This run uses the IHP SG13G2 PDK with a modified .lib file. The gates' delay, capacitance and power values were changed, so the results differ from those of the original IHP SG13G2. The other PDK files (.lef, .gds, wire RC) are unchanged.

$ cat src/rtl/vga_pkg.sv
// vga_pkg: shared constants and helpers for the pixel read path.
package vga_pkg;
    localparam int LINEPIX_DEF = 640;
    localparam int BGCOLOR_DEF = 0;
    localparam int UCNT_W      = 16;
    function automatic int ppw(input int wwidth, input int pwidth);
        return wwidth / pwidth;
    endfunction
endpackage

$ cat src/rtl/pixel_shifter.sv
// pixel_shifter: LSB-first word shift register with a remaining-pixel counter and load decision.
module pixel_shifter import vga_pkg::*; #(
    parameter int WWIDTH = 8,
    parameter int PWIDTH = 2
) (
    input  logic              clk_i,
    input  logic              reset_i,
    input  logic              clear_i,
    input  logic              consume_i,
    input  logic              src_valid_i,
    input  logic [WWIDTH-1:0] src_i,
    output logic              load_o,
    output logic              avail_o,
    output logic [PWIDTH-1:0] pixel_o
);
    localparam int PPW = ppw(WWIDTH, PWIDTH);
    localparam int RW  = $clog2(PPW + 1);
    logic [WWIDTH-1:0] shift_q, shift_d;
    logic [RW-1:0]     rem_q, rem_d, rem_eff;
    // A line start discards the partial word, so the load rule sees an empty register.
    always_comb begin
        rem_eff = clear_i ? '0 : rem_q;
        load_o  = src_valid_i & ((rem_eff == '0) | ((rem_eff == RW'(1)) & consume_i));
        shift_d = load_o ? src_i : consume_i ? shift_q >> PWIDTH : shift_q;
        rem_d   = load_o ? RW'(PPW) : consume_i ? rem_eff - RW'(1) : rem_eff;
    end
    always_ff @(posedge clk_i) begin
        if (reset_i) begin
            shift_q <= '0;
            rem_q   <= '0;
        end else begin
            shift_q <= shift_d;
            rem_q   <= rem_d;
        end
    end
    assign avail_o = rem_q != '0;
    assign pixel_o = shift_q[PWIDTH-1:0];
endmodule

$ cat src/rtl/pixel_unpacker.sv
// pixel_unpacker: FIFO word prefetch and per-cycle pixel emission with underrun/overscan handling.
// Optional PIXEL_UNPACKER_UNDERRUN_COUNT_EN adds a saturating underrun_count_o port.
module pixel_unpacker import vga_pkg::*; #(
    parameter int WWIDTH  = 8,
    parameter int PWIDTH  = 2,
    parameter int LINEPIX = LINEPIX_DEF,
    parameter int BGCOLOR = BGCOLOR_DEF
) (
    input  logic              clk_i,
    input  logic              reset_i,
    input  logic [WWIDTH-1:0] fifo_data_i,
    input  logic              fifo_empty_i,
    output logic              fifo_read_o,
    input  logic              pixel_en_i,
    input  logic              line_start_i,
    output logic [PWIDTH-1:0] pixel_out_o,
    output logic              pixel_valid_o,
    output logic              underrun_o
`ifdef PIXEL_UNPACKER_UNDERRUN_COUNT_EN
    ,
    output logic [UCNT_W-1:0] underrun_count_o
`endif
);
    localparam int LW = $clog2(LINEPIX + 1);
    localparam logic [PWIDTH-1:0] BG = BGCOLOR[PWIDTH-1:0];
    logic [WWIDTH-1:0] pref_q, pref_d;
    logic              pref_valid_q, pref_valid_d, pending_q;
    logic [LW-1:0]     line_q, line_d;
    logic              en, overscan, consume, under, avail, load;
    logic [PWIDTH-1:0] pix;
    pixel_shifter #(.WWIDTH(WWIDTH), .PWIDTH(PWIDTH)) u_shifter (
        .clk_i      (clk_i),
        .reset_i    (reset_i),
        .clear_i    (line_start_i),
        .consume_i  (consume),
        .src_valid_i(pref_valid_q | pending_q),
        .src_i      (pref_valid_q ? pref_q : fifo_data_i),
        .load_o     (load),
        .avail_o    (avail),
        .pixel_o    (pix)
    );
    // A pending read delivering into a load bypasses prefetch entirely.
    always_comb begin
        en           = pixel_en_i & ~line_start_i;
        overscan     = line_q == LW'(LINEPIX);
        consume      = en & avail & ~overscan;
        under        = en & ~avail & ~overscan;
        fifo_read_o  = ~pref_valid_q & ~pending_q & ~fifo_empty_i & ~reset_i;
        pref_valid_d = (pref_valid_q | pending_q) & ~load;
        pref_d       = pending_q ? fifo_data_i : pref_q;
        line_d       = line_start_i ? '0 : line_q + LW'(consume);
    end
    always_ff @(posedge clk_i) begin
        if (reset_i) begin
            pref_q        <= '0;
            pref_valid_q  <= 1'b0;
            pending_q     <= 1'b0;
            line_q        <= '0;
            pixel_out_o   <= BG;
            pixel_valid_o <= 1'b0;
            underrun_o    <= 1'b0;
        end else begin
            pref_q        <= pref_d;
            pref_valid_q  <= pref_valid_d;
            pending_q     <= fifo_read_o;
            line_q        <= line_d;
            pixel_out_o   <= consume ? pix : BG;
            pixel_valid_o <= consume;
            underrun_o    <= underrun_o | under;
        end
    end
`ifdef PIXEL_UNPACKER_UNDERRUN_COUNT_EN
    always_ff @(posedge clk_i) begin
        if (reset_i) underrun_count_o <= '0;
        else if (under && underrun_count_o != '1) underrun_count_o <= underrun_count_o + 1'b1;
    end
`endif
endmodule

$ cat config.mk
export PLATFORM = ihp-sg13g2
export DESIGN_NAME = pixel_unpacker
export DESIGN_NICKNAME = d
export VERILOG_FILES = /design/src/rtl/vga_pkg.sv /design/src/rtl/pixel_shifter.sv /design/src/rtl/pixel_unpacker.sv
export SDC_FILE = /design/constraint.sdc
export NUM_CORES = 1
export LEC_CHECK = 0
export BUFFER_PORTS_ARGS = -buffer_cell sg13g2_buf_2
export CORE_ASPECT_RATIO = 1.25
export CORE_MARGIN = 20
export CORE_UTILIZATION = 50
export CTS_CLUSTER_DIAMETER = 40
export DETAILED_ROUTE_END_ITERATION = 7
export GPL_ROUTABILITY_DRIVEN = 0
export LIB_FILES = /design/modified/sg13g2_stdcell_typ_1p20V_25C.lib
export PLACE_DENSITY = 0.82
export SYNTH_ARGS = -nofsm -noshare
export SYNTH_HDL_FRONTEND = slang
export SYNTH_SLANG_ARGS = --single-unit
$ cat constraint.sdc
create_clock -name clk_i -period 4.4 [get_ports clk_i]
set_input_delay 0.88 -clock clk_i [delete_from_list [all_inputs] [get_ports clk_i]]
set_output_delay 0.88 -clock clk_i [all_outputs]
set_load 0.01 [all_outputs]
$ cat ihp-sg13g2_excerpts/config.mk
# Some lines of ihp-sg13g2/config.mk
# A value set with ?= is a default, which the design's own settings replace.
export DONT_USE_CELLS += \
sg13g2_lgcp_1 \
sg13g2_sighold \
sg13g2_slgcp_1 \
sg13g2_dfrbp_2
export IO_PLACER_V ?= Metal2
export IO_PLACER_H ?= Metal3
export MIN_ROUTING_LAYER    ?= Metal2
export MAX_ROUTING_LAYER    ?= Metal5
$ cat ihp-sg13g2_excerpts/tech.lef
# Some lines of ihp-sg13g2/lef/sg13g2_tech.lef
LAYER Metal1
  TYPE ROUTING ;
  DIRECTION HORIZONTAL ;
  PITCH 0.42 ;
  WIDTH 0.16 ;
END Metal1
LAYER Metal2
  TYPE ROUTING ;
  DIRECTION VERTICAL ;
  PITCH 0.48 ;
  WIDTH 0.20 ;
END Metal2
LAYER Metal3
  TYPE ROUTING ;
  DIRECTION HORIZONTAL ;
  PITCH 0.42 ;
  WIDTH 0.20 ;
END Metal3
LAYER Metal4
  TYPE ROUTING ;
  DIRECTION VERTICAL ;
  PITCH 0.48 ;
  WIDTH 0.20 ;
END Metal4
LAYER Metal5
  TYPE ROUTING ;
  DIRECTION HORIZONTAL ;
  PITCH 0.42 ;
  WIDTH 0.20 ;
END Metal5
# Some lines of ihp-sg13g2/lef/sg13g2_stdcell.lef
SITE CoreSite
  CLASS CORE ;
  SIZE 0.48 BY 3.78 ;
END CoreSite
$ cat ihp-sg13g2_excerpts/setRC.tcl
# Some lines of ihp-sg13g2/setRC.tcl
# Resistance in kohm and capacitance in pF, per um of wire. Final timing uses extracted values instead.
set_layer_rc -layer Metal2 -resistance 2.53519E-03 -capacitance 1.69121E-04
set_layer_rc -layer Metal3 -resistance 1.54329E-03 -capacitance 1.82832E-04
set_layer_rc -layer Metal4 -resistance 6.31424E-04 -capacitance 1.66454E-04
set_layer_rc -layer Metal5 -resistance 6.84051E-04 -capacitance 8.57431E-05
set_wire_rc -signal -resistance 2.07259E-03 -capacitance 1.73072E-04
set_wire_rc -clock -resistance 2.48603E-03 -capacitance 1.44812E-04
$ cat ihp-sg13g2_excerpts/modified/cells.lib
/* modified .lib (not the original values) */
/* An excerpt, not the whole library; the values are the modified ones that the flow read. It holds,
   for a selection of cell families, the type with the most total area after synthesis of the first
   run. It also covers part of the worst setup path after synthesis of the first run. Some of that
   path's arcs have their delay table, with only the index points near the path's slews and loads.
   Further tables are examples, with their first few index points only. Everything else is left out.
   */
/* /design/modified/sg13g2_stdcell_typ_1p20V_25C.lib (modified) */
library (sg13g2_stdcell_typ_1p20V_25C) {
  delay_model : table_lookup;
  capacitive_load_unit (1,pf);
  leakage_power_unit : "1pW";
  time_unit : "1ns";
  voltage_unit : "1V";
  nom_voltage : 1.2;
  power_lut_template (POWER_7x7ds1) {
    variable_1 : input_transition_time;
    variable_2 : total_output_net_capacitance;
  }
  lu_table_template (TIMING_DELAY_7x7ds1) {
    variable_1 : input_net_transition;
    variable_2 : total_output_net_capacitance;
  }
  power_lut_template (passive_POWER_7x1ds1) {
    variable_1 : input_transition_time;
  }
  cell (sg13g2_a21oi_1) {
    area : 9.072;
    cell_leakage_power : 108.753;
    pin (Y) {
      direction : "output";
      function : "!((A1*A2)+B1)";
      timing () {
        related_pin : "A1";
        timing_sense : negative_unate;
        timing_type : combinational;
        cell_rise (TIMING_DELAY_7x7ds1) {
          index_1 ("0.0186, 0.0966, 0.174");
          index_2 ("0.001, 0.0234, 0.039");
          values ( \
            "0.0623906, 0.237675, 0.357419", \
            "0.0966216, 0.280845, 0.401153", \
            "0.11536, 0.317141, 0.43898" \
          );
        }
      }
      internal_power () {
        related_pin : "B1";
        rise_power (POWER_7x7ds1) {
          index_1 ("0.0186, 0.0966");
          index_2 ("0.001, 0.0234, 0.039");
          values ( \
            "0.00271188, 0.00325296, 0.00320304", \
            "0.00264, 0.00295201, 0.00301009" \
          );
        }
      }
    }
    pin (A1) {
      direction : "input";
      capacitance : 0.00226044;
      rise_capacitance : 0.00223944;
      fall_capacitance : 0.00228144;
    }
    pin (A2) {
      direction : "input";
      capacitance : 0.00228712;
      rise_capacitance : 0.00232187;
      fall_capacitance : 0.00225237;
    }
    pin (B1) {
      direction : "input";
      capacitance : 0.00215872;
      rise_capacitance : 0.0022116;
      fall_capacitance : 0.00210584;
    }
  }
  cell (sg13g2_and3_1) {
    area : 12.7008;
    cell_leakage_power : 171.595;
    pin (X) {
      direction : "output";
      function : "(A*B*C)";
      timing () {
        related_pin : "A";
        timing_sense : positive_unate;
        timing_type : combinational;
        cell_rise (TIMING_DELAY_7x7ds1) {
          index_1 ("0.0186, 0.0966, 0.174");
          index_2 ("0.001, 0.0234, 0.039");
          values ( \
            "0.0916984, 0.168818, 0.21366", \
            "0.124134, 0.201774, 0.24691", \
            "0.147746, 0.226952, 0.27211" \
          );
        }
      }
    }
    pin (A) {
      direction : "input";
      capacitance : 0.00218072;
      rise_capacitance : 0.0021746;
      fall_capacitance : 0.00218683;
    }
    pin (B) {
      direction : "input";
      capacitance : 0.00216239;
      rise_capacitance : 0.00219862;
      fall_capacitance : 0.00212617;
    }
    pin (C) {
      direction : "input";
      capacitance : 0.00216933;
      rise_capacitance : 0.00221588;
      fall_capacitance : 0.00212278;
    }
  }
  cell (sg13g2_buf_1) {
    area : 7.2576;
    cell_leakage_power : 105.904;
    pin (X) {
      direction : "output";
      function : "A";
      timing () {
        related_pin : "A";
        timing_sense : positive_unate;
        timing_type : combinational;
        cell_fall (TIMING_DELAY_7x7ds1) {
          index_1 ("0.0186, 0.0966");
          index_2 ("0.001, 0.0234");
          values ( \
            "0.0758856, 0.155363", \
            "0.123093, 0.204676" \
          );
        }
      }
    }
    pin (A) {
      direction : "input";
      capacitance : 0.00215022;
      rise_capacitance : 0.00217809;
      fall_capacitance : 0.00212235;
    }
  }
  cell (sg13g2_dfrbpq_1) {
    area : 48.9888;
    cell_leakage_power : 617.724;
    pin (Q) {
      direction : "output";
      function : "IQ";
      timing () {
        related_pin : "CLK";
        timing_sense : non_unate;
        timing_type : rising_edge;
        cell_rise (TIMING_DELAY_7x7ds1) {
          index_1 ("0.0186, 0.0966");
          index_2 ("0.001, 0.0234");
          values ( \
            "0.211021, 0.299101", \
            "0.261742, 0.350598" \
          );
        }
      }
    }
    pin (CLK) {
      direction : "input";
      capacitance : 0.00279738;
      rise_capacitance : 0.00299904;
      fall_capacitance : 0.0025621;
      internal_power () {
        rise_power (passive_POWER_7x1ds1) {
          index_1 ("0.0186, 0.0966, 0.174");
          values ( \
            "0.0156865, 0.0151379, 0.0151754" \
          );
        }
      }
    }
    pin (D) {
      direction : "input";
      capacitance : 0.00143382;
      rise_capacitance : 0.00142363;
      fall_capacitance : 0.00144402;
    }
    pin (RESET_B) {
      direction : "input";
      capacitance : 0.00513753;
      rise_capacitance : 0.00514756;
      fall_capacitance : 0.00512916;
    }
    ff (IQ,IQN) {
      clear : "RESET_B'";
      clocked_on : "CLK";
      next_state : "D";
    }
  }
  cell (sg13g2_inv_1) {
    area : 5.4432;
    cell_leakage_power : 59.853;
    pin (Y) {
      direction : "output";
      function : "!(A)";
      timing () {
        related_pin : "A";
        timing_sense : negative_unate;
        timing_type : combinational;
        cell_rise (TIMING_DELAY_7x7ds1) {
          index_1 ("0.0186, 0.0966, 0.174");
          index_2 ("0.001, 0.0234, 0.039");
          values ( \
            "0.0201534, 0.083199, 0.125574", \
            "0.0390367, 0.124831, 0.168895", \
            "0.0484701, 0.157809, 0.207012" \
          );
        }
      }
    }
    pin (A) {
      direction : "input";
      capacitance : 0.0029248;
      rise_capacitance : 0.00297758;
      fall_capacitance : 0.00287202;
    }
  }
  cell (sg13g2_mux2_1) {
    area : 18.144;
    cell_leakage_power : 224.168;
    pin (X) {
      direction : "output";
      function : "(!S*A0)+(S*A1)";
      timing () {
        related_pin : "A0";
        timing_sense : positive_unate;
        timing_type : combinational;
        cell_rise (TIMING_DELAY_7x7ds1) {
          index_1 ("0.0186, 0.0966, 0.174");
          index_2 ("0.001, 0.0234");
          values ( \
            "0.0909821, 0.172309", \
            "0.13188, 0.213591", \
            "0.159711, 0.24245" \
          );
        }
      }
    }
    pin (A0) {
      direction : "input";
      capacitance : 0.00300299;
      rise_capacitance : 0.00304885;
      fall_capacitance : 0.00295713;
    }
    pin (A1) {
      direction : "input";
      capacitance : 0.00311538;
      rise_capacitance : 0.00316105;
      fall_capacitance : 0.00306971;
    }
    pin (S) {
      direction : "input";
      capacitance : 0.00545433;
      rise_capacitance : 0.00550432;
      fall_capacitance : 0.00540435;
    }
  }
  cell (sg13g2_nand2b_1) {
    area : 9.072;
    cell_leakage_power : 149.197;
    pin (Y) {
      direction : "output";
      function : "!(!A_N*B)";
      timing () {
        related_pin : "A_N";
        timing_sense : positive_unate;
        timing_type : combinational;
        cell_rise (TIMING_DELAY_7x7ds1) {
          index_1 ("0.0186, 0.0966, 0.174");
          index_2 ("0.001, 0.0234, 0.039");
          values ( \
            "0.0593825, 0.134022, 0.183636", \
            "0.0974029, 0.172693, 0.22252", \
            "0.121381, 0.19736, 0.247109" \
          );
        }
      }
      internal_power () {
        related_pin : "B";
        rise_power (POWER_7x7ds1) {
          index_1 ("0.0186, 0.0966, 0.174");
          index_2 ("0.001, 0.0234, 0.039");
          values ( \
            "0.00297414, 0.00319703, 0.0031589", \
            "0.00276353, 0.00300502, 0.00304019", \
            "0.00295335, 0.00291718, 0.00297046" \
          );
        }
      }
    }
    pin (A_N) {
      direction : "input";
      capacitance : 0.00170406;
      rise_capacitance : 0.0017268;
      fall_capacitance : 0.00168132;
    }
    pin (B) {
      direction : "input";
      capacitance : 0.00229928;
      rise_capacitance : 0.00238922;
      fall_capacitance : 0.00220935;
    }
  }
  cell (sg13g2_nor2_1) {
    area : 7.2576;
    cell_leakage_power : 131.019;
    pin (Y) {
      direction : "output";
      function : "!(A+B)";
    }
    pin (A) {
      direction : "input";
      capacitance : 0.00291905;
      rise_capacitance : 0.00289169;
      fall_capacitance : 0.00294641;
    }
    pin (B) {
      direction : "input";
      capacitance : 0.0028023;
      rise_capacitance : 0.00287306;
      fall_capacitance : 0.00273153;
    }
  }
  cell (sg13g2_nor4_1) {
    area : 10.8864;
    pin (Y) {
      direction : "output";
      function : "!(A+B+C+D)";
      timing () {
        related_pin : "D";
        timing_sense : negative_unate;
        timing_type : combinational;
        cell_rise (TIMING_DELAY_7x7ds1) {
          index_1 ("0.0966, 0.174, 0.3294");
          index_2 ("0.001, 0.0234");
          values ( \
            "0.14744, 0.563886", \
            "0.176695, 0.605623", \
            "0.219033, 0.694438" \
          );
        }
      }
    }
    pin (A) {
      direction : "input";
      capacitance : 0.00286728;
      rise_capacitance : 0.0028343;
      fall_capacitance : 0.00290025;
    }
    pin (B) {
      direction : "input";
      capacitance : 0.00288288;
      rise_capacitance : 0.00287412;
      fall_capacitance : 0.00289164;
    }
    pin (C) {
      direction : "input";
      capacitance : 0.00285344;
      rise_capacitance : 0.00286672;
      fall_capacitance : 0.00284014;
    }
    pin (D) {
      direction : "input";
      capacitance : 0.00271929;
      rise_capacitance : 0.00280748;
      fall_capacitance : 0.0026311;
    }
  }
  cell (sg13g2_o21ai_1) {
    area : 9.072;
    cell_leakage_power : 176.03;
    pin (Y) {
      direction : "output";
      function : "!((A1+A2)*B1)";
      timing () {
        related_pin : "A1";
        timing_sense : negative_unate;
        timing_type : combinational;
        cell_rise (TIMING_DELAY_7x7ds1) {
          index_1 ("0.0186, 0.0966");
          index_2 ("0.001, 0.0234, 0.039");
          values ( \
            "0.0581521, 0.194555, 0.287956", \
            "0.082953, 0.222748, 0.316395" \
          );
        }
      }
    }
    pin (A1) {
      direction : "input";
      capacitance : 0.00364127;
      rise_capacitance : 0.00374131;
      fall_capacitance : 0.00354123;
    }
    pin (A2) {
      direction : "input";
      capacitance : 0.00360785;
      rise_capacitance : 0.00380974;
      fall_capacitance : 0.00340595;
    }
    pin (B1) {
      direction : "input";
      capacitance : 0.0034664;
      rise_capacitance : 0.00356359;
      fall_capacitance : 0.00336921;
    }
  }
  cell (sg13g2_or3_2) {
    area : 14.5152;
    cell_leakage_power : 264.097;
    pin (X) {
      direction : "output";
      function : "(A+B+C)";
      timing () {
        related_pin : "A";
        timing_sense : positive_unate;
        timing_type : combinational;
        cell_rise (TIMING_DELAY_7x7ds1) {
          index_1 ("0.0186, 0.0966, 0.174");
          index_2 ("0.001, 0.0468");
          values ( \
            "0.109469, 0.217745", \
            "0.17382, 0.283135", \
            "0.219925, 0.332221" \
          );
        }
      }
    }
    pin (A) {
      direction : "input";
      capacitance : 0.00227541;
      rise_capacitance : 0.0022827;
      fall_capacitance : 0.0022681;
    }
    pin (B) {
      direction : "input";
      capacitance : 0.00221896;
      rise_capacitance : 0.00224957;
      fall_capacitance : 0.00218834;
    }
    pin (C) {
      direction : "input";
      capacitance : 0.0021091;
      rise_capacitance : 0.0021956;
      fall_capacitance : 0.00202261;
    }
  }
  cell (sg13g2_tiehi) {
    area : 7.2576;
    cell_leakage_power : 47.0335;
    pin (L_HI) {
      direction : "output";
      function : "1";
    }
  }
  cell (sg13g2_xor2_1) {
    area : 14.5152;
    cell_leakage_power : 173.728;
    pin (X) {
      direction : "output";
      function : "(A^B)";
      timing () {
        related_pin : "A";
        timing_sense : non_unate;
        timing_type : combinational;
        cell_rise (TIMING_DELAY_7x7ds1) {
          index_1 ("0.0186, 0.0966, 0.174");
          index_2 ("0.001, 0.0234, 0.039");
          values ( \
            "0.0481555, 0.156347, 0.230447", \
            "0.0716185, 0.183489, 0.25783", \
            "0.085977, 0.206337, 0.2813" \
          );
        }
      }
    }
    pin (A) {
      direction : "input";
      capacitance : 0.00471112;
      rise_capacitance : 0.00476719;
      fall_capacitance : 0.00465504;
    }
    pin (B) {
      direction : "input";
      capacitance : 0.0042112;
      rise_capacitance : 0.00427775;
      fall_capacitance : 0.00414465;
    }
  }
}
The following results are with the modified .lib, not the original.
# [After elaboration in Yosys (flattened, before gate mapping)]
# Cells that the tools add are included.
[classes] add_sub_neg=2 mul=0 n_div=0 magnitude_cmp=0 n_eq_ne=2 shift=0 n_mux=6 bitwise_logic=23 n_reduce_logical=6
[op_table] operator="2-to-1 mux 8 bit" count=3
[op_table] operator="bitwise AND 1 bit" count=11
[op_table] operator="adder 10 x 1 -> 10 bit" count=1
[op_table] operator="equality test 10 bit, second input constant" count=1
[op_table] operator="2-to-1 mux 3 bit" count=3
[op_table] operator="NOT 1 bit" count=9
[op_table] operator="OR reduction 2 bit" count=3
[op_table] operator="equality test 3 x 1 -> 1 bit, second input constant" count=1
[op_table] operator="logical NOT 3 bit" count=1
[op_table] operator="bitwise OR 1 bit" count=3
[op_table] operator="nonzero test 3 bit" count=1
[op_table] operator="subtractor 3 x 1 -> 3 bit, second input constant" count=1
[op_table] operator="nonzero test 2 bit" count=1
[totals] regBits=35 latch_bits=0 ram_bits=0 romBits=0 input_bits=13 out_inout_bits=5 wordCells=49 n_memories=0

# [Depth between registers and ports, before layout]
# Gate-level depths: netlist of the first run.
[depth] word_depth=9 ltp_mapped=6 ltp_nobuf=5

# [Cells and area by module]
# A second synthesis of the first run with hierarchy kept.
[unflattened] cells_unflattened=194 hier_area_um2=3324.0
[by_module_without_submodules] mod="pixel_unpacker" instances=1 cells_per_inst=121 area_each_um2=2155.5 seq_area_each_um2=1175.7
[by_module_without_submodules] mod="pixel_shifter" instances=1 cells_per_inst=73 area_each_um2=1168.5 seq_area_each_um2=538.9

# [Worst setup path after synthesis of the first run]
# OpenSTA, ideal clock, no wires.
[synth_timing] path_type="input-to-output" from="in reset_i" to="out fifo_read_o" arrival_ns=1.340 t_required_ns=3.520 setup_slack_ns=2.180 path_stages=2 path_buffers=1 cell_sequence="buf_1 > nor4_1"
[synth_via] elab_chain_cells=2
[synth_rtl] item="start, declared" line="pixel_unpacker.sv:10" source="input logic reset_i,"
[synth_rtl] item="NOT 1 bit" line="pixel_unpacker.sv:48" source="fifo_read_o = ~pref_valid_q & ~pending_q & ~fifo_empty_i & ~reset_i;"
[synth_rtl] item="bitwise AND 1 bit" line="pixel_unpacker.sv:48"
[synth_rtl] item="end, declared" line="pixel_unpacker.sv:13" source="output logic fifo_read_o,"
# No other way between the ends.

# [Worst setup path in the final report of the first run]
[layout_timing] from="in fifo_empty_i" to="out fifo_read_o"
[layout_via] elab_chain_cells=3
[layout_rtl] item="start, declared" line="pixel_unpacker.sv:12" source="input logic fifo_empty_i,"
[layout_rtl] item="NOT 1 bit" line="pixel_unpacker.sv:48"
[layout_rtl] item="bitwise AND 1 bit (2 in a row)" line="pixel_unpacker.sv:48"
# No other way between the ends.

# [Use of the excerpt's cells after synthesis of the first run]
[synth_cell_usage] lib_cell="dfrbpq_1" count=35 total_area_um2=1714.6
[synth_cell_usage] lib_cell="nand2b_1" count=28 total_area_um2=254.0
[synth_cell_usage] lib_cell="a21oi_1" count=18 total_area_um2=163.3
[synth_cell_usage] lib_cell="nor2_1" count=16 total_area_um2=116.1
[synth_cell_usage] lib_cell="xor2_1" count=7 total_area_um2=101.6
[synth_cell_usage] lib_cell="o21ai_1" count=10 total_area_um2=90.7
[synth_cell_usage] lib_cell="buf_1" count=7 total_area_um2=50.8
[synth_cell_usage] lib_cell="and3_1" count=3 total_area_um2=38.1
[synth_cell_usage] lib_cell="or3_2" count=2 total_area_um2=29.0
[synth_cell_usage] lib_cell="nor4_1" count=2 total_area_um2=21.8
[synth_cell_usage] lib_cell="mux2_1" count=1 total_area_um2=18.1
[synth_cell_usage] lib_cell="inv_1" count=2 total_area_um2=10.9
[synth_cell_usage] lib_cell="tiehi" count=1 total_area_um2=7.3
[synth_cell_usage] lib_cell="other types (20)" count=61 total_area_um2=660.4
[synth_cell_usage] lib_cell="all cells" count=193 total_area_um2=3276.8

# [Slew, load and delay along the worst setup path after synthesis of the first run]
# OpenSTA, ideal clock, no wires.
[synth_launch] path_type="input-to-output" port_arrival_ns=0.8800
[synth_path_arcs] lib_cell="buf_1" arc="A -> X" edges="fall -> fall" input_transition_ns=0.0000 load_pF=0.0222 arc_delay_ns=0.1395
[synth_path_arcs] lib_cell="nor4_1" arc="D -> Y" edges="fall -> rise" input_transition_ns=0.1098 load_pF=0.0100 arc_delay_ns=0.3206
[synth_path_end] arrival_ns=1.3401 t_required_ns=3.5200 setup_slack_ns=2.1799

The following results are with the modified .lib, not the original.
==> results of run 1 <==
==> metrics by stage <==
step | cells | setup WS (ps) | utilization
final | 260 | 2130 | 0.610
after CTS | 260 | 2130 | 0.610
after global placement | 246 | 2150 | 0.585
after detailed placement | 246 | 2130 | 0.585
after floorplan | 227 | 2180 | -
after global routing | 260 | 2130 | 0.610
==> cells in the mapped netlist (4+ instances only) <==
library cell     instances
sg13g2_nand2_1          17
sg13g2_and2_1            4
sg13g2_nand3_1           7
sg13g2_nand2b_1         28
sg13g2_nor2_1           16
sg13g2_dfrbpq_1         35
sg13g2_a221oi_1          8
sg13g2_buf_1             7
sg13g2_xor2_1            7
sg13g2_a21oi_1          18
sg13g2_o21ai_1          10
==> worst max-delay path, cell delays in order <==
cell,delay [ps]
sg13g2_buf_2,90
sg13g2_nor4_1,210
sg13g2_buf_2,210
==> cells by family (layout without fill, tap and decap cells) <==
kind of cell / Yosys count / in the layout / share of synthesized area
and+or+nand+nor: 97 / 97 / 0.275
AOI/OAI and AO/OA: 37 / 37 / 0.117
DFF: 35 / 35 / 0.523
buffers and inverters: 13 / 46 / 0.0377
xor gates and xnor gates: 9 / 9 / 0.0399
other: 1 / 35 / 0.00221
muxes: 1 / 1 / 0.00554
==> layer usage <==
layer	global-route usage	wire length, microns	vias to the layer above
Metal4	0	100	0
Metal2	0.133	2720	606
Metal1	-	-	789
Metal3	0.0745	1940	23
Metal5	0	0	-
==> area by class of cell <==
type / count / area [sq um] / share of cell area
sequential: 35 / 1710 / 0.449
multi-input combinational: 144 / 1430 / 0.375
tie: 35 / 254 / 0.0665
timing repair buffer: 30 / 249 / 0.0651
clock buffer: 9 / 131 / 0.0342
clock inverter: 5 / 27.2 / 0.00713
inverter: 2 / 10.9 / 0.00285
==> registers in the layout, indices dropped and copies added, names as in the netlist <==
register	flops
line_q	10
pref_q	8
u_shifter.shift_q	8
u_shifter.rem_q	3
pixel_out_o	2
pending_q	1
pixel_valid_o	1
pref_valid_q	1
underrun_o	1
==> final timing paths <==
| kind | startpoint | to | depth (start not counted) |
|---|---|---|---|
| worst max-delay path | fifo_empty_i | fifo_read_o | 3 |
| worst min-delay path | u_shifter.shift_q[0] | pixel_out_o[0] | 1 |
| worst max register to register | line_q[6] | u_shifter.shift_q[5] | 6 |
| worst min register to register | u_shifter.shift_q[0] | pixel_out_o[0] | 1 |
==> report_power, final <==
| group | switching (mW) | total [mW] | internal [mW] |
|---|---|---|---|
| clock | 0.0723 | 0.163 | 0.0905 |
| sequential | 0.00380 | 0.631 | 0.627 |
| combinational | 0.0191 | 0.0424 | 0.0233 |
==> flow_summary.rst, run 1 <==
.. list-table::
   :header-rows: 1

   * - Metric
     - Value
   * - Vias per std cell
     - 5.45
   * - Cell count after synthesis
     - 193
   * - Clock Latency Late Sink
     - 340 ps
   * - Slew at the pin with the worst max-slew slack
     - 381 ps
   * - Number of endpoints with negative hold slack in the final report
     - 0
   * - Result of the run
     - completed
   * - Placed standard-cell area
     - 3660 sq um
   * - GRT Residual Overflow
     - 0
   * - Maximum number of pins on one net before global-route repair
     - 9
   * - Well-tap cell count
     - 0
   * - Top FF cell, synth
     - sg13g2_dfrbpq_1
   * - Global-route wire length before repair
     - 7990 microns
   * - Via count of the first global-routing pass
     - 1,402
   * - IO Pins
     - 18
   * - Register bit count reported by yosys
     - 35
   * - Maximum operating frequency
     - 440 MHz
   * - Yosys synthesis warning count
     - 1
   * - Clock H-tree levels
     - 3
   * - Final Skew
     - 5.00 ps
   * - Hold Slack
     - 356 ps
   * - Final Setup Violations
     - 0
   * - Worst Setup End Kind
     - output port
   * - Crit share post-route
     - 0.516
   * - Cell Rows
     - 23
   * - Antenna Cells
     - 0
   * - Clock period minus worst slack
     - 2270 ps
   * - Top cell type by total area after synthesis
     - sg13g2_dfrbpq_1
   * - Cell at the root of the clock tree
     - sg13g2_buf_4
   * - Cell area after synthesis
     - 3280 sq um
   * - Number of distinct standard cells referenced by the synthesized netlist
     - 33
   * - Critical path start-end classification
     - input pin to output port
   * - Remaining antenna violation count
     - 0
   * - Die area
     - 14,700 sq um
   * - Routed wire length
     - 4770 microns
   * - Clock input transition at the sequential cells of the worst setup and hold paths
     - 60 ps
   * - Share of post-route cells with drive strength above 1
     - 0.131
   * - Leading cell types in the layout, fill and taps excluded
     - 35 x sg13g2_dfrbpq_1, 35 x sg13g2_tiehi, 28 x sg13g2_nand2b_1
   * - Signal arrival time at the worst endpoint
     - 1390 ps
   * - Count of unresolved DRC violations after routing
     - 0
   * - Post-synth top area share
     - 0.523
   * - Number of DRC markers in iteration 0
     - 60
   * - Detailed-route via count
     - 1,418
   * - Max Root-Sink Buffers
     - 2
   * - Avg Synthesized Cell Area
     - 17.0 sq um
   * - Hold crit path type
     - register to register
   * - Pre-antenna DRT Iters
     - 4
   * - Area growth from synthesis to final layout
     - 16.5%
   * - Max rail drop VDD
     - 7.44 mV
   * - Number of fill cells
     - 334
   * - Highest net fanout along the worst path
     - 2
   * - Dominant cells by area after synthesis
     - sg13g2_dfrbpq_1 52%, sg13g2_nand2b_1 7.8%, sg13g2_a21oi_1 5.0%
   * - Horizontal die dimension
     - 112 microns
   * - Number of port buffers
     - 17
   * - Static leakage
     - 149 nW
   * - Post-layout total power
     - 0.836 mW
   * - Flop2flop setup slack
     - 2530 ps
   * - Sequential fraction of the synthesis area
     - 0.523
   * - Area of all placed cells without fillers
     - 3820 sq um
   * - P per Cell Area
     - 219 nW/um^2
   * - Kind of start point of the critical path
     - input pin
   * - Final Slew Violations
     - 0
   * - Clock tree from TritonCTS
     - built
   * - Max-capacitance violation count
     - 0
   * - Number of buffers inserted by post-CTS setup repair
     - 0
   * - Sum Neg Setup Slack
     - 0 ps
   * - Number of max-fanout violations in the final report
     - 0
   * - NumNets Final
     - 270
   * - Max-slew headroom
     - 0.848
   * - Starting Density
     - 0.523
   * - Total global-route track usage
     - 0.0502
   * - Core footprint
     - 6260 sq um
   * - Gates resized, CTS repair
     - 0
   * - Die Y
     - 131 microns
   * - Initial antenna violation count
     - 0
   * - Cts hold-fix bufs
     - 0
   * - Clock net sink count
     - 35
   * - Setup repair after global routing missed its margin
     - no
   * - Wirelength per Cell
     - 18.3 microns
   * - Critical Path RT
     - 3520 ps
   * - Clock buffer count from CTS
     - 9
   * - Detailed placement HPWL
     - 3700 microns
(Power assumes the default switching activity.)
==> run 2: changes to the inputs <==
clock period = 2.25 ns   (was 4.4 ns; I/O delays follow)
The following results are with the modified .lib, not the original.
==> run 2 against run 1 <==
  * First-iteration DRC count fell by 13%
  * Clock-buffer cell count unchanged
  * Register-to-register slack got worse by 2100 ps
  * Highest routed layer unchanged
  * Critical endpoint is now u_shifter.shift_q[3]
  * Critical path depth up 3
  * Worst setup slack worse by 1700 ps
  * Non-clock buffer count unchanged
  * Clock skew shrank 1.2 ps
  * Via count shrank 1.9%
  * Combinational power rose by 96%
  * Utilization is the same
  * Cell area unchanged
  * Sequential power up 95%
==> flow_summary.rst, run 2 (synthesized netlist as in run 1, its figures left out) <==
.. list-table::
   :header-rows: 1

   * - Metric
     - Value
   * - Well-tap cell count
     - 0
   * - Clock buffer count from CTS
     - 9
   * - Length in cells of the worst reg-to-reg path
     - 6
   * - Number of max-fanout violations in the final report
     - 0
   * - Clock tree from TritonCTS
     - built
   * - Clock input transition at the sequential cells of the worst setup and hold paths
     - 60 ps
   * - Initial antenna violation count
     - 0
   * - Max-capacitance violation count
     - 0
   * - Number of port buffers
     - 17
   * - Area growth from synthesis to final layout
     - 16.5%
   * - Gates resized, CTS repair
     - 0
   * - Kind of start point of the critical path
     - register
   * - Remaining antenna violation count
     - 0
   * - Largest registers in the final layout
     - line_q x10, pref_q x8, u_shifter.shift_q x8
   * - Max rail drop VDD
     - 7.85 mV
   * - Die Y
     - 131 microns
   * - Clk network pwr share
     - 0.196
   * - Final worst-path setup slack
     - 380 ps
   * - Wirelength per Cell
     - 18.8 microns
   * - Number of DRC markers in iteration 0
     - 52
   * - Start point of the critical path
     - line_q[2]
   * - Cell at the root of the clock tree
     - sg13g2_buf_4
   * - Horizontal die dimension
     - 112 microns
   * - Clock net sink count
     - 35
   * - Stage delay of the slowest cell on the critical path
     - 370 ps
   * - P per Cell Area
     - 429 nW/um^2
   * - Number of buffers inserted by post-CTS setup repair
     - 0
   * - Hold Slack
     - 299 ps
   * - NumNets Final
     - 270
   * - Slew at the pin with the worst max-slew slack
     - 371 ps
   * - Critical path start-end classification
     - register to register
   * - Static leakage
     - 146 nW
   * - Net switching fraction of the power
     - 0.116
   * - Seq. cell area
     - 1710 sq um
   * - Result of the run
     - completed
   * - Library cell contributing the largest single delay on the critical path
     - sg13g2_or4_1
   * - Maximum number of pins on one net before global-route repair
     - 9
   * - Share of post-route cells with drive strength above 1
     - 0.131
   * - Antenna Cells
     - 0
   * - Net switching component of the power
     - 0.190 mW
   * - Clock H-tree levels
     - 3
   * - Startpoint of the worst-slack reg-to-reg timing path
     - line_q[2]
   * - Reg-to-Reg End
     - u_shifter.shift_q[3]
   * - Via count of the first global-routing pass
     - 1,431
   * - Crit path to
     - u_shifter.shift_q[3]
   * - Setup repair after global routing missed its margin
     - no
   * - Core footprint
     - 6260 sq um
   * - Final Skew
     - 3.83 ps
   * - Detailed-route via count
     - 1,391
   * - IO Pins
     - 18
   * - Sequential fraction of design power
     - 0.753
   * - Max-slew headroom
     - 0.852
   * - Final Setup Violations
     - 0
   * - Cell Rows
     - 23
   * - Number of endpoints with negative hold slack in the final report
     - 0
   * - Area of the multi-input gates
     - 1430 sq um
   * - Internal power
     - 1.45 mW
   * - Starting Density
     - 0.523
   * - Hold crit path type
     - input pin to register
   * - Area of all placed cells without fillers
     - 3820 sq um
   * - Highest net fanout along the worst path
     - 8
   * - Placed standard-cell area
     - 3660 sq um
   * - Signal arrival time at the worst endpoint
     - 2000 ps
   * - Sum Neg Setup Slack
     - 0 ps
   * - Die area
     - 14,700 sq um
   * - Clock Latency Late Sink
     - 340 ps
   * - Top reg by flops
     - line_q
   * - Detailed placement HPWL
     - 3750 microns
   * - Max Root-Sink Buffers
     - 2
   * - Crit share post-route
     - 0.831
   * - Post-layout total power
     - 1.64 mW
   * - Number of fill cells
     - 347
   * - Cell breakdown of the critical path
     - or4_1 -> or3_2 -> nand3_1 -> buf_1 -> nand2_1 -> a221oi_1
   * - Flop2flop setup slack
     - 380 ps
   * - Total global-route track usage
     - 0.0509
   * - Routed wire length
     - 4890 microns
   * - Final Slew Violations
     - 0
   * - Vias per std cell
     - 5.35
   * - Clock period minus worst slack
     - 1870 ps
   * - Cts hold-fix bufs
     - 0
   * - Global-route wire length before repair
     - 8000 microns
   * - Number of flip-flops in the largest register
     - 10
   * - Worst setup slack before clock tree synthesis
     - 377 ps
   * - Power share of the combinational group
     - 0.051
   * - Pre-antenna DRT Iters
     - 4
   * - Maximum operating frequency
     - 535 MHz
   * - Worst Setup End Kind
     - register
   * - GRT Residual Overflow
     - 0
   * - Count of unresolved DRC violations after routing
     - 0
   * - Leading cell types in the layout, fill and taps excluded
     - 35 x sg13g2_dfrbpq_1, 35 x sg13g2_tiehi, 28 x sg13g2_nand2b_1
   * - Critical Path RT
     - 2380 ps
## run 2: cell counts in the layout (fill, tap and decap cells not counted)
Identical to the previous run, type by type.
## run 2: cell type report
class | count | share of cell area
inverter | 2 | 0.00285
clock inverter | 5 | 0.00713
tie | 35 | 0.0665
timing repair buffer | 30 | 0.0651
multi-input combinational | 144 | 0.375
clock buffer | 9 | 0.0342
sequential | 35 | 0.449
## run 2: power by group through the flow
stage / Combinational, mW / Sequential, mW / Clock [mW]
after floorplan: 0.0619 / 1.25 / 0
after global placement: 0.0808 / 1.25 / 0
after detailed placement: 0.0820 / 1.25 / 0
after CTS: 0.0824 / 1.23 / 0.335
after global routing: 0.0921 / 1.23 / 0.361
final: 0.0832 / 1.23 / 0.322
## run 2: how the worst min path moves through the flow
| stage | from | endpoint | slack, ps | cells past startpoint |
|---|---|---|---|---|
| after floorplan | u_shifter.shift_q[0] | pixel_out_o[0] | 320 | 1 |
| after global placement | u_shifter.shift_q[0] | pixel_out_o[0] | 330 | 1 |
| after detailed placement | u_shifter.shift_q[0] | pixel_out_o[0] | 340 | 1 |
| after CTS | fifo_empty_i | pending_q | 280 | 2 |
| after global routing | fifo_empty_i | pending_q | 260 | 2 |
| final | fifo_empty_i | pending_q | 300 | 2 |
## run 2: critical path: cells and delay by family, from the launching register on
| kind | cells | cell delay (ps) |
|---|---|---|
| AND/OR/NAND/NOR | 4 | 900 |
| flip-flops | 1 | 300 |
| buffers and inverters | 1 | 250 |
| AO/OA/AOI/OAI | 1 | 200 |
## run 2: stage by stage
step / instances / utilization
floorplan: 227 / -
global placement: 246 / 0.585
detailed placement: 246 / 0.585
CTS: 260 / 0.610
global route: 260 / 0.610
finish: 260 / 0.610
## run 2: per-layer routing
| metal | global-route usage | up-vias | wire, microns |
|---|---|---|---|
| Metal2 | 0.132 | 587 | 2830 |
| Metal4 | 0 | 0 | 60 |
| Metal3 | 0.0775 | 12 | 2000 |
| Metal1 | - | 792 | - |
| Metal5 | 0 | - | 0 |
==> run 3: changes to the inputs <==
PLACE_DENSITY = 0.85   (was 0.82)
clock period = 1.6 ns   (was 2.25 ns; I/O delays follow)
The following results are with the modified .lib, not the original.
==> run 3 against run 2 <==
  * The flow now finishes with violations (negative setup slack)
  * Highest routed layer unchanged
  * Total power increased by 42%
  * Critical path depth unchanged
  * Die area unchanged
  * Largest cell class unchanged
==> flow_summary.rst, run 3 (synthesized netlist as in run 1, its figures left out) <==
.. list-table::
   :header-rows: 1

   * - Metric
     - Value
   * - Result of the run
     - finished, violations left
   * - Failing checks
     - negative setup slack
   * - GRT Residual Overflow
     - 0
   * - Worst setup slack before clock tree synthesis
     - -59.9 ps
   * - Maximum operating frequency
     - 601 MHz
   * - Leading cell type in the layout, fill and taps excluded
     - sg13g2_tiehi
   * - Starting Density
     - 0.523
   * - Wire length on Metal3
     - 1980 microns
   * - Final Slew Violations
     - 0
   * - Cts hold-fix bufs
     - 0
   * - Core footprint
     - 6260 sq um
   * - Crit share post-route
     - 1.04
   * - IO Pins
     - 18
   * - Number of flip-flops in the largest register
     - 10
   * - Routed wire length
     - 5240 microns
   * - Pre-antenna DRT Iters
     - 4
   * - Top reg by flops
     - line_q
   * - Number of port buffers
     - 17
   * - Well-tap cell count
     - 0
   * - Clock input transition at the sequential cells of the worst setup and hold paths
     - 60 ps
   * - Area growth from synthesis to final layout
     - 23.5%
   * - Placed insts
     - 258
   * - Global-route wire length before repair
     - 8740 microns
   * - Signal arrival time at the worst endpoint
     - 1790 ps
   * - Vias per std cell
     - 5.50
   * - Via count of the first global-routing pass
     - 1,537
   * - Clock tree from TritonCTS
     - built
   * - Final Setup Violations
     - 10
   * - Hold crit path type
     - input pin to register
   * - Clock period minus worst slack
     - 1660 ps
   * - Cell breakdown of the critical path
     - or4_1 -> or3_2 -> nand3_1 -> buf_1 -> nand2_2 -> a221oi_1
   * - Critical path start-end classification
     - register to register
   * - Number of DRC markers in iteration 0
     - 72
   * - Maximum number of pins on one net before global-route repair
     - 9
   * - Critical Path RT
     - 1730 ps
   * - Die area
     - 14,700 sq um
   * - Clock H-tree levels
     - 3
   * - Number of endpoints with negative hold slack in the final report
     - 0
   * - Final worst-path setup slack
     - -63.3 ps
   * - P per Cell Area
     - 575 nW/um^2
   * - Max Root-Sink Buffers
     - 2
   * - Cell Rows
     - 23
   * - Die Y
     - 131 microns
   * - Horizontal die dimension
     - 112 microns
   * - Wirelength per Cell
     - 19.0 microns
   * - Top delay family on crit path
     - simple AND/OR/NAND/NOR gates
   * - Routed wl Metal4
     - 101 microns
   * - Antenna Cells
     - 0
   * - Number of max-fanout violations in the final report
     - 0
   * - Metal2 routed wirelength after detailed routing
     - 3160 microns
   * - Clock net sink count
     - 35
   * - Total global-route track usage
     - 0.0533
   * - Cell at the root of the clock tree
     - sg13g2_buf_4
   * - NumNets Final
     - 285
   * - Stage delay of the slowest cell on the critical path
     - 350 ps
   * - Clock Latency Late Sink
     - 340 ps
   * - Detailed-route via count
     - 1,513
   * - Detailed placement HPWL
     - 3940 microns
   * - Library cell contributing the largest single delay on the critical path
     - sg13g2_or4_1
   * - Share of post-route cells with drive strength above 1
     - 0.171
   * - Count of non-filler cells in the finished layout
     - 275
   * - Slew at the pin with the worst max-slew slack
     - 378 ps
   * - Kind of start point of the critical path
     - register
   * - Static leakage
     - 141 nW
   * - Clock buffer count from CTS
     - 9
   * - Max-capacitance violation count
     - 0
   * - Worst path bufs/invs
     - 1
   * - Final Skew
     - 6.99 ps
   * - Max rail drop VDD
     - 3.85 mV
   * - Worst Setup End Kind
     - register
   * - Count of unresolved DRC violations after routing
     - 0
   * - Leading cell types in the layout, fill and taps excluded
     - 35 x sg13g2_tiehi, 34 x sg13g2_dfrbpq_1, 28 x sg13g2_nand2b_1
   * - Largest registers in the final layout
     - line_q x10, pref_q x8, u_shifter.shift_q x8
   * - Remaining antenna violation count
     - 0
   * - Max-slew headroom
     - 0.849
   * - Setup repair after global routing missed its margin
     - yes
   * - Initial antenna violation count
     - 0
   * - Highest net fanout along the worst path
     - 3
run 3: power breakdown:
| part | total [mW] | switching, mW | internal (mW) |
|---|---|---|---|
| Sequential | 1.73 | 0.0104 | 1.72 |
| Combinational | 0.133 | 0.0582 | 0.0747 |
| Clock | 0.458 | 0.209 | 0.249 |
run 3: timing repair:
action                                  4_1_cts  5_1_grt
resized for setup                             5        7
cloned                                        0        0
pin swaps                                    13        3
endpoints found under the setup margin       12       13
setup buffers                                 3        1
run 3: final timing paths:
check                        from                    to  slack [ps]  cells after the start
max                     line_q[2]  u_shifter.shift_q[7]         -60                      6
min                  fifo_empty_i             pending_q         190                      2
max reg2reg             line_q[2]  u_shifter.shift_q[7]         -60                      6
min reg2reg  u_shifter.shift_q[0]        pixel_out_o[0]         350                      1
run 3: layout make-up:
type / count / area (sq um)
Clock buffer: 9 / 131
Clock inverter: 5 / 27.2
Timing Repair Buffer: 45 / 443
Multi-Input combinational cell: 144 / 1460
Fill cell: 333 / 2210
Tie cell: 35 / 254
Inverter: 2 / 10.9
Sequential cell: 35 / 1720
run 3: metrics by stage:
step,setup TNS (ps),hold slack (ps),util,power (mW),area (sq um)
detailed placement,-269,337,0.604,1.89,3780
floorplan,0,323,-,1.85,3520
CTS,-58.6,191,0.636,2.33,3980
global route,-1830,162,0.646,2.38,4050
global placement,0,337,0.604,1.88,3780
finish,-391,190,0.646,2.33,4050
run 3: per-layer routing:
layer	up-vias	GRT usage	share of wire
Metal1	822	-	-
Metal2	666	0.150	0.60
Metal3	25	0.0715	0.38
Metal4	0	0.000967	0.019
Metal5	-	0	0
